===== src/rtl/reset_sequencer.sv =====
`timescale 1ns/1ps
// reset_sequencer
// ---------------
// Reset generator for a clock domain with several dependent reset domains
// (for example pixel, system and peripheral). Reset is asserted
// asynchronously by arst_n and released synchronously. Release waits for a
// synchronized clock-lock indication, is held for HOLD_CYCLES consecutive
// good cycles, and then drops the per-channel resets one after another,
// GAP_CYCLES idle cycles apart. Losing lock or requesting a soft reset at any
// point after release puts every channel back into reset and restarts
// qualification.
//
// Ports:
//   clk      in   system or pixel clock
//   arst_n   in   asynchronous reset, active-low
//   locked   in   clock-wizard lock, asynchronous to clk
//   soft_rst in   synchronous reset request, active-high
//   srst     out  per-channel synchronous reset, active-high; srst[0] first
//   ready    out  high once every channel has been released
module reset_sequencer #(
   parameter int SYNC_STAGES = 2,
   parameter int HOLD_CYCLES = 16,
   parameter int NUM_CH      = 2,
   parameter int GAP_CYCLES  = 4
) (
   input  logic              clk,
   input  logic              arst_n,
   input  logic              locked,
   input  logic              soft_rst,
   output logic [NUM_CH-1:0] srst,
   output logic              ready
);

   localparam int HOLD_W_RAW = $clog2(HOLD_CYCLES + 1);
   localparam int GAP_W_RAW  = $clog2(GAP_CYCLES + 1);
   localparam int IDX_W_RAW  = $clog2(NUM_CH + 1);
   localparam int HOLD_W     = (HOLD_W_RAW < 1) ? 1 : HOLD_W_RAW;
   localparam int GAP_W      = (GAP_W_RAW < 1) ? 1 : GAP_W_RAW;
   localparam int IDX_W      = (IDX_W_RAW < 1) ? 1 : IDX_W_RAW;

   localparam logic [HOLD_W-1:0] HOLD_LAST = HOLD_W'(HOLD_CYCLES - 1);
   localparam logic [GAP_W-1:0]  GAP_LAST  = GAP_W'(GAP_CYCLES);
   localparam logic [IDX_W-1:0]  IDX_LAST  = IDX_W'(NUM_CH - 1);
   localparam logic [NUM_CH-1:0] ALL_ON    = '1;

   typedef enum logic [1:0] {HOLD, RELEASE, RUN} state_t;

   state_t                 state_q, state_d;
   logic [SYNC_STAGES-1:0] rst_sync_q;
   logic [SYNC_STAGES-1:0] lock_sync_q;
   logic                   rst_q;
   logic                   lock_q;
   logic                   qualified;
   logic                   abort;
   logic [HOLD_W-1:0]      hold_cnt_q, hold_cnt_d;
   logic [GAP_W-1:0]       gap_cnt_q, gap_cnt_d;
   logic [IDX_W-1:0]       idx_q, idx_d;
   logic [NUM_CH-1:0]      srst_q, srst_d;
   logic                   ready_q, ready_d;

   // Synchronizer stage: reset-release chain (D tied high) and lock chain,
   // both cleared the moment arst_n falls.
   always_ff @(posedge clk or negedge arst_n) begin
      if (!arst_n) begin
         rst_sync_q  <= '0;
         lock_sync_q <= '0;
      end else begin
         rst_sync_q  <= {rst_sync_q[SYNC_STAGES-2:0], 1'b1};
         lock_sync_q <= {lock_sync_q[SYNC_STAGES-2:0], locked};
      end
   end

   assign rst_q     = rst_sync_q[SYNC_STAGES-1];
   assign lock_q    = lock_sync_q[SYNC_STAGES-1];
   assign qualified = rst_q && lock_q && !soft_rst;
   // Lock loss outranks soft reset, but both lead to the same abort action.
   assign abort     = !lock_q || soft_rst;

   // Sequencing stage: next-state and next-output decode.
   always_comb begin
      state_d    = state_q;
      hold_cnt_d = hold_cnt_q;
      gap_cnt_d  = gap_cnt_q;
      idx_d      = idx_q;
      srst_d     = srst_q;
      ready_d    = ready_q;

      unique case (state_q)
         HOLD: begin
            srst_d    = ALL_ON;
            ready_d   = 1'b0;
            gap_cnt_d = '0;
            idx_d     = '0;
            if (!qualified) begin
               hold_cnt_d = '0;
            end else if (hold_cnt_q == HOLD_LAST) begin
               // Channel 0 drops on the very edge that ends qualification.
               hold_cnt_d = '0;
               srst_d     = ALL_ON << 1;
               idx_d      = IDX_W'(1);
               if (NUM_CH == 1) begin
                  ready_d = 1'b1;
                  state_d = RUN;
               end else begin
                  state_d = RELEASE;
               end
            end else begin
               hold_cnt_d = hold_cnt_q + 1'b1;
            end
         end

         RELEASE: begin
            if (abort) begin
               state_d    = HOLD;
               srst_d     = ALL_ON;
               ready_d    = 1'b0;
               hold_cnt_d = '0;
               gap_cnt_d  = '0;
               idx_d      = '0;
            end else if (gap_cnt_q == GAP_LAST) begin
               gap_cnt_d = '0;
               for (int k = 0; k < NUM_CH; k++) begin
                  if (idx_q == IDX_W'(k)) srst_d[k] = 1'b0;
               end
               idx_d = idx_q + 1'b1;
               if (idx_q == IDX_LAST) begin
                  ready_d = 1'b1;
                  state_d = RUN;
               end
            end else begin
               gap_cnt_d = gap_cnt_q + 1'b1;
            end
         end

         RUN: begin
            if (abort) begin
               state_d    = HOLD;
               srst_d     = ALL_ON;
               ready_d    = 1'b0;
               hold_cnt_d = '0;
               gap_cnt_d  = '0;
               idx_d      = '0;
            end
         end

         default: begin
            state_d = HOLD;
            srst_d  = ALL_ON;
            ready_d = 1'b0;
         end
      endcase
   end

   // Output register stage: every output comes straight from a flop.
   always_ff @(posedge clk or negedge arst_n) begin
      if (!arst_n) begin
         state_q    <= HOLD;
         hold_cnt_q <= '0;
         gap_cnt_q  <= '0;
         idx_q      <= '0;
         srst_q     <= ALL_ON;
         ready_q    <= 1'b0;
      end else begin
         state_q    <= state_d;
         hold_cnt_q <= hold_cnt_d;
         gap_cnt_q  <= gap_cnt_d;
         idx_q      <= idx_d;
         srst_q     <= srst_d;
         ready_q    <= ready_d;
      end
   end

   assign srst  = srst_q;
   assign ready = ready_q;

endmodule


===== config.mk =====
export PLATFORM = asap7
export DESIGN_NAME = reset_sequencer
export DESIGN_NICKNAME = d
export VERILOG_FILES = /design/src/rtl/reset_sequencer.sv
export SDC_FILE = /design/constraint.sdc
export NUM_CORES = 1
export LEC_CHECK = 0
export BUFFER_PORTS_ARGS = -buffer_cell BUFx2_ASAP7_75t_R
export CORE_AREA = 1 1 6.7 6.9
export CORNER = TC
export CTS_CLUSTER_DIAMETER = 15
export DETAILED_ROUTE_END_ITERATION = 10
export DIE_AREA = 0 0 7.7 7.9
export PLACE_DENSITY = 0.76
export SYNTH_ARGS = -nofsm -noshare
export SYNTH_HDL_FRONTEND = slang
export SYNTH_SLANG_ARGS = --single-unit

===== constraint.sdc =====
# times in ps, capacitances in fF
create_clock -name clk -period 270 [get_ports clk]
set_input_delay 13.5 -clock clk [delete_from_list [all_inputs] [get_ports clk]]
set_output_delay 13.5 -clock clk [all_outputs]
set_load 2 [all_outputs]

# Yosys cells after proc, flatten, opt, wreduce, memory -nomap -nowiden
# Index checks and enable logic that the tools add are counted.
word_totals:
  out_inout_bits: 3
  in_bits: 4
  regBits: 19
classes:
  add_sub_neg: 3
  muxes: 33
  eq_ne: 12
  reduce_logical: 16
op_table:
  columns: ["operator", "n"]
  rows:
  - ["2-to-1 mux 2 bit", 11]
  - ["one-hot mux 2 bit (3 select lines)", 3]
  - ["2-to-1 mux 5 bit", 3]
  - ["2-to-1 mux 1 bit", 10]
  - ["one-hot mux 5 bit (2 select lines)", 1]
  - ["2-to-1 mux 3 bit", 3]
  - ["!= test 3 bit, second input constant", 3]
  - ["one-hot mux 3 bit (3 select lines)", 1]
  - ["AND reduction 3 bit", 3]
  - ["!= test 2 bit, second input constant", 3]
  - ["adder 5 x 1 -> 5 bit, second input constant", 1]
  - ["equality test 5 x 4 -> 1 bit, second input constant", 1]
  - ["AND reduction 5 bit", 1]
  - ["equality test 2 x 1 -> 1 bit, second input constant", 2]
  - ["zero test 2 bit", 2]
  - ["AND reduction 2 bit", 2]
  - ["adder 3 x 1 -> 3 bit, second input constant", 1]
  - ["equality test 3 bit, second input constant", 1]
  - ["nonzero test 3 bit", 1]
  - ["adder 2 x 1 -> 2 bit, second input constant", 1]
  - ["equality test 2 bit, second input constant", 1]
  - ["logical AND 1 bit", 2]
  - ["zero test 1 bit", 2]
  - ["!= test 2 x 1 -> 1 bit, second input constant", 1]
  - ["other kinds (4)", 4]

# Depth between registers and ports, before layout
# Gate-level depths: netlist (run 1).
depth:
  depth_word: 5
  ltp_mapped: 5
  depth_no_buf: 4

# Worst setup path after synthesis (run 1)
# Ideal clock, no wire load.
synth_timing:
  kind: "register -> register"
  start: "register lock_sync_q[1]"
  end: "register hold_cnt_q[3]"
  t_required_ps: 242.0
  period_less_slack_ps: 229.7
  arrival_time_ps: 201.7
  setup_slack_ps: 40.3
  path_stages_with_launch: 6
  cell_sequence: "DFFASRHQNx1 OR2x2 BUFx6f OR3x2 OR3x1 OAI21x1"
synth_between:
  elab_chain_cells: 4
synth_rtl:
  columns: ["item", "line", "source"]
  rows:
  - ["from (decl)", "50", "logic [SYNC_STAGES-1:0] lock_sync_q;"]
  - ["from (signal assigned)", "69", "lock_sync_q <= {lock_sync_q[SYNC_STAGES-2:0], locked};"]
  - ["logical AND 1 bit or zero test 1 bit (tied branches)", "75, 77", null]
  - ["logical AND 1 bit or logical OR 1 bit (tied branches)", "75, 77", null]
  - ["2-to-1 mux 5 bit or != test 2 x 1 -> 1 bit (tied branches)", null, null]
  - ["one-hot mux 5 bit (2 select lines) or AND reduction 2 bit (tied branches)", null, null]
  - ["to (signal assigned)", "165", "hold_cnt_q <= hold_cnt_d;"]
  - ["to (decl)", "55", "logic [HOLD_W-1:0] hold_cnt_q, hold_cnt_d;"]
# Parallel ways exist; a longest one is shown, timed or not.
# A chain may end at the register's enable or synchronous reset.

# Worst setup path after layout (run 1)
layout_timing:
  start: "register state_q[0]"
  end: "register idx_q[0]"
layout_between:
  elab_chain_cells: 3
layout_rtl:
  columns: ["item", "line", "source"]
  rows:
  - ["from (decl)", "48", "state_t state_q, state_d;"]
  - ["from (signal assigned)", "164", "state_q <= state_d;"]
  - ["equality test 2 x 1 -> 1 bit, or another cell as far along", "88", "unique case (state_q)"]
  - ["!= test 3 bit (no line), or another cell as far along", null, null]
  - ["AND reduction 3 bit (no line)", null, null]
  - ["to (signal assigned)", "167", "idx_q <= idx_d;"]
  - ["to (decl)", "57", "logic [IDX_W-1:0] idx_q, idx_d;"]
# Parallel ways exist; a longest one is shown, timed or not.

==> results of run 1 <==
[worst max-delay path by stage]
stage	to	slack, ps	startpoint	cells after the start
2_1_floorplan	hold_cnt_q[3]	40	lock_sync_q[1]	5
5_1_grt	idx_q[0]	29	state_q[0]	4
4_1_cts	idx_q[0]	38	state_q[0]	4
3_3_place_gp	idx_q[0]	40	state_q[0]	4
6_report	idx_q[0]	38	state_q[0]	4
3_5_place_dp	idx_q[0]	37	state_q[0]	4
[worst register-to-register path: stages, from the launching register on]
cell	delay [ps]
DFFASRHQNx1	94
XOR2x2	44
OR5x1	46
AND4x1	22
AOI21x1	12
[sequential cells by signal, summed over array words and instances (netlist names)]
| register | count |
|---|---|
| idx_q | 2 |
| rst_sync_q | 2 |
| ready | 1 |
| hold_cnt_q | 5 |
| srst | 2 |
| gap_cnt_q | 3 |
| state_q | 2 |
| lock_sync_q | 2 |
[layer usage]
metal	wire (um)	vias up	share of wire, %	global-route usage, %
M7	0	-	0	0
M6	0	0	0	0
M5	5	0	2.2	1.88
M4	17	6	7.5	1.50
M3	117	55	52	9.96
M2	86	576	38	10.7
M1	-	396	-	-
[report_power, final]
group	internal [mW]	switching, mW	leakage (nW)
clock network	0.0151	0.0250	0.273
registers	0.0529	0.000755	2.97
logic	0.00338	0.00647	9.47
[kinds of logic after synthesis]
kind of cell,count (synthesis),share of synthesized area (%)
buffers and inverters,22,8.19
adder cells (fa/ha/maj),1,0.963
flip-flops,19,47.6
AND/OR/NAND/NOR,35,22.1
XOR/XNOR,1,1.06
other,1,0.289
AO/OA/AOI/OAI,24,19.8
[placed cells by master (no fill, tap or decap)]
| master | synthesis | layout |
|---|---|---|
| OR3x2 | 1 | 1 |
| AND4x1 | 1 | 1 |
| BUFx3 | 3 | 3 |
| TIEHIx1 | 1 | 20 |
| AND3x1 | 2 | 2 |
| INVx2 | 1 | 1 |
| AO21x1 | 4 | 4 |
| BUFx2 | 1 | 16 |
| OR4x2 | 1 | 1 |
| OA211x2 | 1 | 1 |
| MAJx3 | 1 | 1 |
| OAI22x1 | 6 | 6 |
| OR4x1 | 4 | 4 |
| AND5x1 | 1 | 1 |
| OAI21x1 | 3 | 3 |
| NAND2x1 | 8 | 8 |
| OR2x2 | 2 | 2 |
| XOR2x2 | 1 | 1 |
| DFFASRHQNx1 | 19 | 19 |
| OA21x2 | 6 | 6 |
| OR5x1 | 2 | 2 |
| AO31x2 | 2 | 2 |
| NOR2x1 | 5 | 5 |
| OR3x1 | 6 | 6 |
| AOI21x1 | 2 | 2 |
| INVx1 | 16 | 16 |
| NOR3x1 | 1 | 1 |
| AND2x2 | 1 | 1 |
[cells in the mapped netlist, drive strengths merged]
master and count:
MAJ 1, OAI21 3, AND2 1, AO21 4, TIEHI 1, NOR2 5
OA21 6, OR4 5, DFFASRHQN 19, OA211 1, OR5 2, AND4 1
AND3 2, AOI21 2, NAND2 8, BUF 5, OR2 2, AND5 1
INV 17, OR3 7, AO31 2, NOR3 1, OAI22 6, XOR2 1
[cell type report]
type | count | share of cell area (%)
flip-flops and latches | 19 | 39.7
inverters | 17 | 4.18
multi-input cells | 61 | 36.7
clock buffers | 4 | 1.61
well taps | 42 | 6.75
repair buffers | 15 | 6.27
tie cells | 20 | 4.82
[stage by stage]
| stage | power (mW) | hold slack (ps) |
|---|---|---|
| after floorplan | 0.0612 | -13.2 |
| after global placement | 0.0637 | 19.0 |
| after detailed placement | 0.0639 | 19.0 |
| after CTS | 0.104 | 4.14 |
| after global routing | 0.107 | 2.41 |
| final | 0.104 | 1.97 |
==> results.json, run 1 <==
{
  "end_kind": "register",
  "final_nets": 141,
  "finalCriticalPeriod_ps": 232,
  "critPathLaunchType": "register",
  "wirelength_um": 226,
  "cts_tree": "done",
  "crit_required_ps": 301,
  "clock_latency_ps": 46,
  "syn2layout_area_growth_pct": 19.8,
  "placementRows": 21,
  "worstReg2RegStart": "state_q[0]",
  "remaining_drc_errors": 0,
  "port_buffers": 6,
  "postPlaceCellArea_um2": 17.4,
  "ys_seq_area_share_pct": 47.6,
  "slew_headroom_pct": 74.2,
  "critPathMaxStageDelay_ps": 94,
  "gr-usage-all-layers_pct": 4.92,
  "initial_utilization_pct": 47.1,
  "path_buf_inv": 0,
  "multiInputGateArea_um2": 6.65,
  "r2r_slack_ps": 38,
  "boundaryPins": 7,
  "max_freq_mhz": 4310,
  "fin_ws_ps": 37.9,
  "worstMarginPinSlew_ps": 82.6,
  "cts_resized": 0,
  "min_path_type": "primary input to async pin",
  "grt_overflow_total": 0,
  "setup_viol": 0,
  "grt_max_degree": 20,
  "criticalPathCategory": "register to register",
  "rsz0062_at_grt": "no",
  "utilization_pct": 56.4,
  "cts.sinks": 19,
  "cp_max_fo": 9,
  "drt-initial-drc-count": 28,
  "syn_area_um2": 15.1,
  "place_inst": 168,
  "maxCapViolCount": 0,
  "synth-seq-cells": 19,
  "synthCells": 103,
  "grt_pass1_vias": 919,
  "gp_congestion": 0.484,
  "tns_ps": 0,
  "reg2reg_to": "idx_q[0]",
  "synth_top_cell_area_share_pct": 47.6,
  "die-area_um2": 60.8,
  "postCtsHoldBufs": 6,
  "root_buffer": "BUFx2",
  "yosysTopAreaCell": "DFFASRHQNx1",
  "worstRegToRegCells": 4,
  "fillers": 164,
  "slowest_stage": "DFFASRHQNx1",
  "viasPerCell": 5.80,
  "first_pass_iters": 2,
  "core-area_um2": 32.1,
  "num_antenna_cells": 0,
  "grt_pass1_wl_um": 380,
  "drive_gt1_share_pct": 26.5,
  "fp.dieH_um": 7.90,
  "synth_warnings": 1,
  "syn_area_per_cell_um2": 0.147,
  "critPathArrivalTime_ps": 264,
  "wl_per_cell_um": 1.27,
  "layoutNonFillerInstCount": 178,
  "synthTopCellsByArea": "DFFASRHQNx1 (48%), OAI22x1 (5.8%), INVx1 (4.6%)",
  "path_cells": "XOR2x2 -> OR5x1 -> AND4x1 -> AOI21x1",
  "p_leak_nw": 12.7,
  "cp_top_family": "flip-flops",
  "ir_drop_uv": 2780,
  "num_vias": 1033,
  "path_clk_slew_ps": 33,
  "place_ws_ps": 36.6,
  "die_w_um": 7.70,
  "slew_viol_final": 0,
  "regArea_um2": 7.20,
  "htreeDepth": 1,
  "ys_types": 29,
  "clock_path_buffers": 2,
  "dpl.hpwl_um": 177,
  "status": "complete, no violations",
  "timing_hold_violations_final": 0,
  "fin_area_um2": 18.1,
  "cts_buffers": 3,
  "postCtsSetupRepairBufs": 0,
  "ant_nets": 0,
  "skew_ps": 3.93,
  "post-route-period-util_pct": 85.9,
  "power_density_nw_per_um2": 5710
}
(Power assumes the default switching activity.)
==> inputs of run 2 (changes only) <==
--- a/config.mk
+++ b/config.mk
@@ -12,6 +12,7 @@
 export DETAILED_ROUTE_END_ITERATION = 10
 export DIE_AREA = 0 0 7.7 7.9
 export PLACE_DENSITY = 0.76
+export RECOVER_POWER = 100
 export SYNTH_ARGS = -nofsm -noshare
 export SYNTH_HDL_FRONTEND = slang
 export SYNTH_SLANG_ARGS = --single-unit
==> run 2 against run 1 <==
- power about the same
- critical endpoint is now hold_cnt_q[3]
- worst setup slack worse by 3.9 ps
- hold slack unchanged
- largest cell class unchanged
- maximum frequency down 1.7%
==> results.json, run 2 (synthesis gave the netlist of run 1 again) <==
{
  "postCtsHoldBufs": 6,
  "power_density_nw_per_um2": 5710,
  "cts.sinks": 19,
  "critPathLaunchType": "register",
  "end_kind": "register",
  "finalCriticalPeriod_ps": 236,
  "grt_pass1_vias": 919,
  "rsz0062_at_grt": "no",
  "grt_overflow_total": 0,
  "drt-initial-drc-count": 24,
  "cp_max_fo": 9,
  "reg2reg_to": "hold_cnt_q[3]",
  "reg_top3": "hold_cnt_q (5), gap_cnt_q (3)",
  "maxCapViolCount": 0,
  "first_pass_iters": 2,
  "gp_congestion": 0.484,
  "viasPerCell": 5.80,
  "crit_required_ps": 297,
  "grt_max_degree": 20,
  "remaining_drc_errors": 0,
  "die-area_um2": 60.8,
  "mostFrequentLayoutCells": "TIEHIx1 (20), DFFASRHQNx1 (19), INVx1 (16), BUFx2 (16), NAND2x1 (8)",
  "status": "complete, no violations",
  "path_clk_slew_ps": 33,
  "cts_resized": 0,
  "final_nets": 141,
  "ir_drop_uv": 2770,
  "fin_ws_ps": 34.0,
  "cts_buffers": 3,
  "port_buffers": 6,
  "boundaryPins": 7,
  "largest_register": "hold_cnt_q",
  "skew_ps": 3.93,
  "fin_total_pwr_mw": 0.104,
  "r2r_slack_ps": 34,
  "clock_path_buffers": 2,
  "final_common_cell": "TIEHIx1",
  "timing_hold_violations_final": 0,
  "min_path_type": "primary input to async pin",
  "postCtsSetupRepairBufs": 0,
  "htreeDepth": 1,
  "gr-usage-all-layers_pct": 4.92,
  "num_vias": 1033,
  "slew_headroom_pct": 74.2,
  "cts_tree": "done",
  "cpMostUsedCell": "OR3x1",
  "wirelength_um": 226,
  "max_freq_mhz": 4240,
  "syn2layout_area_growth_pct": 19.7,
  "worstReg2RegStart": "lock_sync_q[1]",
  "dpl.hpwl_um": 177,
  "clock_latency_ps": 46,
  "critPathMaxStageDelay_ps": 76,
  "worstRegToRegCells": 4,
  "root_buffer": "BUFx2",
  "critPathArrivalTime_ps": 263,
  "wl_per_cell_um": 1.27,
  "ant_nets": 0,
  "die_w_um": 7.70,
  "slew_viol_final": 0,
  "setup_viol": 0,
  "path_cells": "OR2x2 -> OR3x1 -> OR3x1 -> OAI21x1",
  "tns_ps": 0,
  "placementRows": 21,
  "worstMarginPinSlew_ps": 82.6,
  "slowest_stage": "DFFASRHQNx1",
  "core-area_um2": 32.1,
  "place_ws_ps": 36.6,
  "post-route-period-util_pct": 87.4,
  "grt_pass1_wl_um": 380,
  "fp.dieH_um": 7.90,
  "initial_utilization_pct": 47.1,
  "num_antenna_cells": 0,
  "p_leak_nw": 12.7,
  "criticalPathCategory": "register to register",
  "largest_reg_flops": 5,
  "drive_gt1_share_pct": 25.7
}
-- run 2: cell count changes in the layout (fill, tap and decap cells not counted) --
cell   change
OR3x1      +1
OR3x2      -1
-- run 2: area by class of cell --
cell class                 instances  area (um2)
tap                               42        1.22
sequential                        19        7.20
clock buffer                       4       0.292
fill                             164        14.0
tie                               20       0.875
multi-input combinational         61        6.63
inverter                          17       0.758
timing repair buffer              15        1.14
-- run 2: how the worst max path moves through the flow --
stage,start,to
floorplan,lock_sync_q[1],hold_cnt_q[3]
global placement,state_q[0],idx_q[0]
detailed placement,state_q[0],idx_q[0]
CTS,state_q[0],idx_q[0]
global route,state_q[0],idx_q[0]
finish,lock_sync_q[1],hold_cnt_q[3]
-- run 2: worst max-delay path, delay by kind of cell (launching register included) --
| family | cells | cell delay, ps |
|---|---|---|
| compound gates | 1 | 9 |
| flops | 1 | 76 |
| simple gates | 3 | 131 |
-- run 2: routing by layer --
metal  GRT usage, %  wire length, um  up-vias
M2             10.7               87      576
M4             1.50               17        6
M3             9.96              117       55
M5             1.88                5        0
M7                0                0        -
M1                -                -      396
M6                0                0        0
-- run 2: stage by stage --
step	instance area (um2)	hold slack, ps	utilization, %	cells
CTS	18.1	4.14	56.4	178
floorplan	16.0	-13.2	-	122
global placement	17.4	19.0	54.1	168
detailed placement	17.4	19.0	54.1	168
global route	18.1	2.41	56.4	178
finish	18.1	1.97	56.4	178
-- run 2: report_power, final --
group	internal (mW)	switching, mW
Combinational	0.00332	0.00647
Sequential	0.0529	0.000755
Clock	0.0151	0.0250
==> inputs of run 3 (changes only) <==
--- a/config.mk
+++ b/config.mk
@@ -5,13 +5,15 @@
 export SDC_FILE = /design/constraint.sdc
 export NUM_CORES = 1
 export LEC_CHECK = 0
+export ABC_AREA = 1
 export BUFFER_PORTS_ARGS = -buffer_cell BUFx2_ASAP7_75t_R
+export CAP_MARGIN = 20
 export CORE_AREA = 1 1 6.7 6.9
 export CORNER = TC
 export CTS_CLUSTER_DIAMETER = 15
 export DETAILED_ROUTE_END_ITERATION = 10
 export DIE_AREA = 0 0 7.7 7.9
-export PLACE_DENSITY = 0.76
+export PLACE_DENSITY = 0.77
 export RECOVER_POWER = 100
 export SYNTH_ARGS = -nofsm -noshare
 export SYNTH_HDL_FRONTEND = slang
==> run 3 against run 2 <==
- critical path depth grew 1
- sequential share of layout area down 1.1 points
- die area stayed put
- register-to-register slack got worse by 5 ps
- hold slack better by 1.6 ps
- via count shrank 6.0%
- worst setup slack worse by 5.0 ps
- clock power grew 32%
- critical endpoint is now idx_q[1]
- largest cell class unchanged
- largest power group unchanged
- highest routed layer unchanged
==> results.json, run 3 <==
{
  "initial_utilization_pct": 47.8,
  "grt_max_degree": 20,
  "syn_area_um2": 15.4,
  "dr_wl_m3_um": 116,
  "postPlaceCellArea_um2": 17.9,
  "crit_required_ps": 311,
  "first_pass_iters": 2,
  "largest_register": "hold_cnt_q",
  "gr-usage-all-layers_pct": 4.94,
  "grt_pass1_wl_um": 377,
  "whs_ps": 3.59,
  "remaining_drc_errors": 0,
  "port_buffers": 6,
  "ant_nets": 0,
  "reg_top3": "hold_cnt_q (5), gap_cnt_q (3)",
  "largest_reg_flops": 5,
  "path_clk_slew_ps": 34,
  "syn2layout_area_growth_pct": 21.2,
  "power_density_nw_per_um2": 6190,
  "synthTopCellsByCount": "DFFASRHQNx1 (19), INVx1 (19), NAND2x1 (15), NOR2x1 (15), OAI21x1 (13)",
  "slew_viol_final": 0,
  "finalCriticalPeriod_ps": 241,
  "gp_congestion": 0.468,
  "grt_pass1_vias": 879,
  "rsz0062_at_grt": "no",
  "core-area_um2": 32.1,
  "end_kind": "register",
  "die-area_um2": 60.8,
  "wl_per_cell_um": 1.21,
  "fin_ws_ps": 29.0,
  "m2_length_um": 84,
  "wirelength_um": 223,
  "async_reset_ff_share_pct": 100,
  "dpl.hpwl_um": 178,
  "fp.dieH_um": 7.90,
  "synth_top_cell_area_share_pct": 46.8,
  "max_freq_mhz": 4150,
  "place_ws_ps": 32.5,
  "synth_warnings": 1,
  "maxCapViolCount": 0,
  "cts_tree": "done",
  "post-route-period-util_pct": 89.3,
  "worstMarginPinSlew_ps": 83.7,
  "synthFlopType": "DFFASRHQNx1",
  "synthTopCellsByArea": "DFFASRHQNx1 (47%), OAI21x1 (9.9%), NAND2x1 (8.5%)",
  "cts_resized": 0,
  "die_w_um": 7.70,
  "htreeDepth": 1,
  "fillers": 181,
  "grt_overflow_total": 0,
  "final_nets": 148,
  "drt-initial-drc-count": 8,
  "layoutNonFillerInstCount": 185,
  "slew_headroom_pct": 73.9,
  "status": "complete, no violations",
  "synthCells": 109,
  "root_buffer": "BUFx2",
  "tns_ps": 0,
  "skew_ps": 4.39,
  "drive_gt1_share_pct": 18.2,
  "timing_hold_violations_final": 0,
  "ys_seq_area_share_pct": 46.8,
  "min_path_type": "primary input to async pin",
  "criticalPathCategory": "register to register",
  "yosysTopAreaCell": "DFFASRHQNx1",
  "viasPerCell": 5.25,
  "num_vias": 971,
  "clock_path_buffers": 2,
  "p_leak_nw": 13.3,
  "cts.sinks": 19,
  "cts_buffers": 3,
  "critPathLaunchType": "register",
  "critPathArrivalTime_ps": 282,
  "syn_area_per_cell_um2": 0.141,
  "boundaryPins": 7,
  "setup_viol": 0,
  "synth-seq-cells": 19,
  "postCtsSetupRepairBufs": 0,
  "num_antenna_cells": 0,
  "clock_latency_ps": 47,
  "routed-wl-m4_um": 16,
  "mostFrequentLayoutCells": "INVx1 (20), TIEHIx1 (20), DFFASRHQNx1 (19), NAND2x1 (15), NOR2x1 (15)",
  "fin_area_um2": 18.6,
  "place_inst": 176,
  "ir_drop_uv": 3140,
  "ys_types": 18,
  "placementRows": 21,
  "cp_max_fo": 6
}
==> run 3: through the flow <==
stage / util, % / total power, mW
2_1_floorplan: - / 0.0602
3_3_place_gp: 55.6 / 0.0629
3_5_place_dp: 55.6 / 0.0630
4_1_cts: 58.0 / 0.116
5_1_grt: 58.0 / 0.119
6_report: 58.0 / 0.115
==> run 3: critical path, cell delays in order (launching register included) <==
cell and delay (ps):
DFFASRHQNx1 81, INVx1 29, OAI21x1 43, OAI21x1 43
NAND2x1 25, OAI21x1 13
==> run 3: worst paths after layout <==
kind | start | end | slack [ps] | cells past startpoint
setup / recovery | state_q[0] | idx_q[1] | 29 | 5
hold / removal | arst_n | state_q[0] | 4 | 3
setup reg to reg | state_q[0] | idx_q[1] | 29 | 5
hold reg to reg | lock_sync_q[0] | lock_sync_q[1] | 45 | 1
max in group asynchronous | arst_n | srst[1] | 218 | 3
min in group clk | locked | lock_sync_q[0] | 13 | 4
==> run 3: routing by layer <==
metal | vias up | share of wire (%) | track usage, %
M7 | - | 0 | 0
M6 | 0 | 0 | 0
M5 | 0 | 2.2 | 1.88
M4 | 8 | 7.2 | 1.50
M3 | 41 | 52 | 10.2
M2 | 538 | 38 | 10.5
M1 | 384 | - | -
==> run 3: cells by family after synthesis <==
| group | synth area share (%) |
|---|---|
| DFF | 46.8 |
| AOI/OAI and AO/OA | 18.6 |
| buffers and inverters | 6.26 |
| other | 0.284 |
| xor gates and xnor gates | 3.13 |
| and+or+nand+nor | 24.9 |
==> run 3: repair_timing <==
item	in CTS	in global routing
setup endpoints to repair	0	0
hold buffers	5	0
endpoints found under the hold margin	20	0
==> run 3: area by class of cell <==
cell class / instances / area, um2 / area share, %
Clock buffer: 4 / 0.423 / 2.27
Tap cell: 42 / 1.22 / 6.57
Sequential cell: 19 / 7.20 / 38.6
Timing Repair Buffer: 11 / 0.802 / 4.30
Tie cell: 20 / 0.875 / 4.69
Multi-Input combinational cell: 68 / 7.17 / 38.5
Inverter: 21 / 0.948 / 5.08
==> run 3: report_power, final <==
group / internal [mW] / total, mW / switching [mW] / leakage (nW)
sequential: 0.0528 / 0.0536 / 0.000725 / 2.97
combinational: 0.00249 / 0.00877 / 0.00627 / 9.78
clock: 0.0270 / 0.0531 / 0.0261 / 0.512
total: 0.0823 / 0.115 / 0.0331 / 13.3
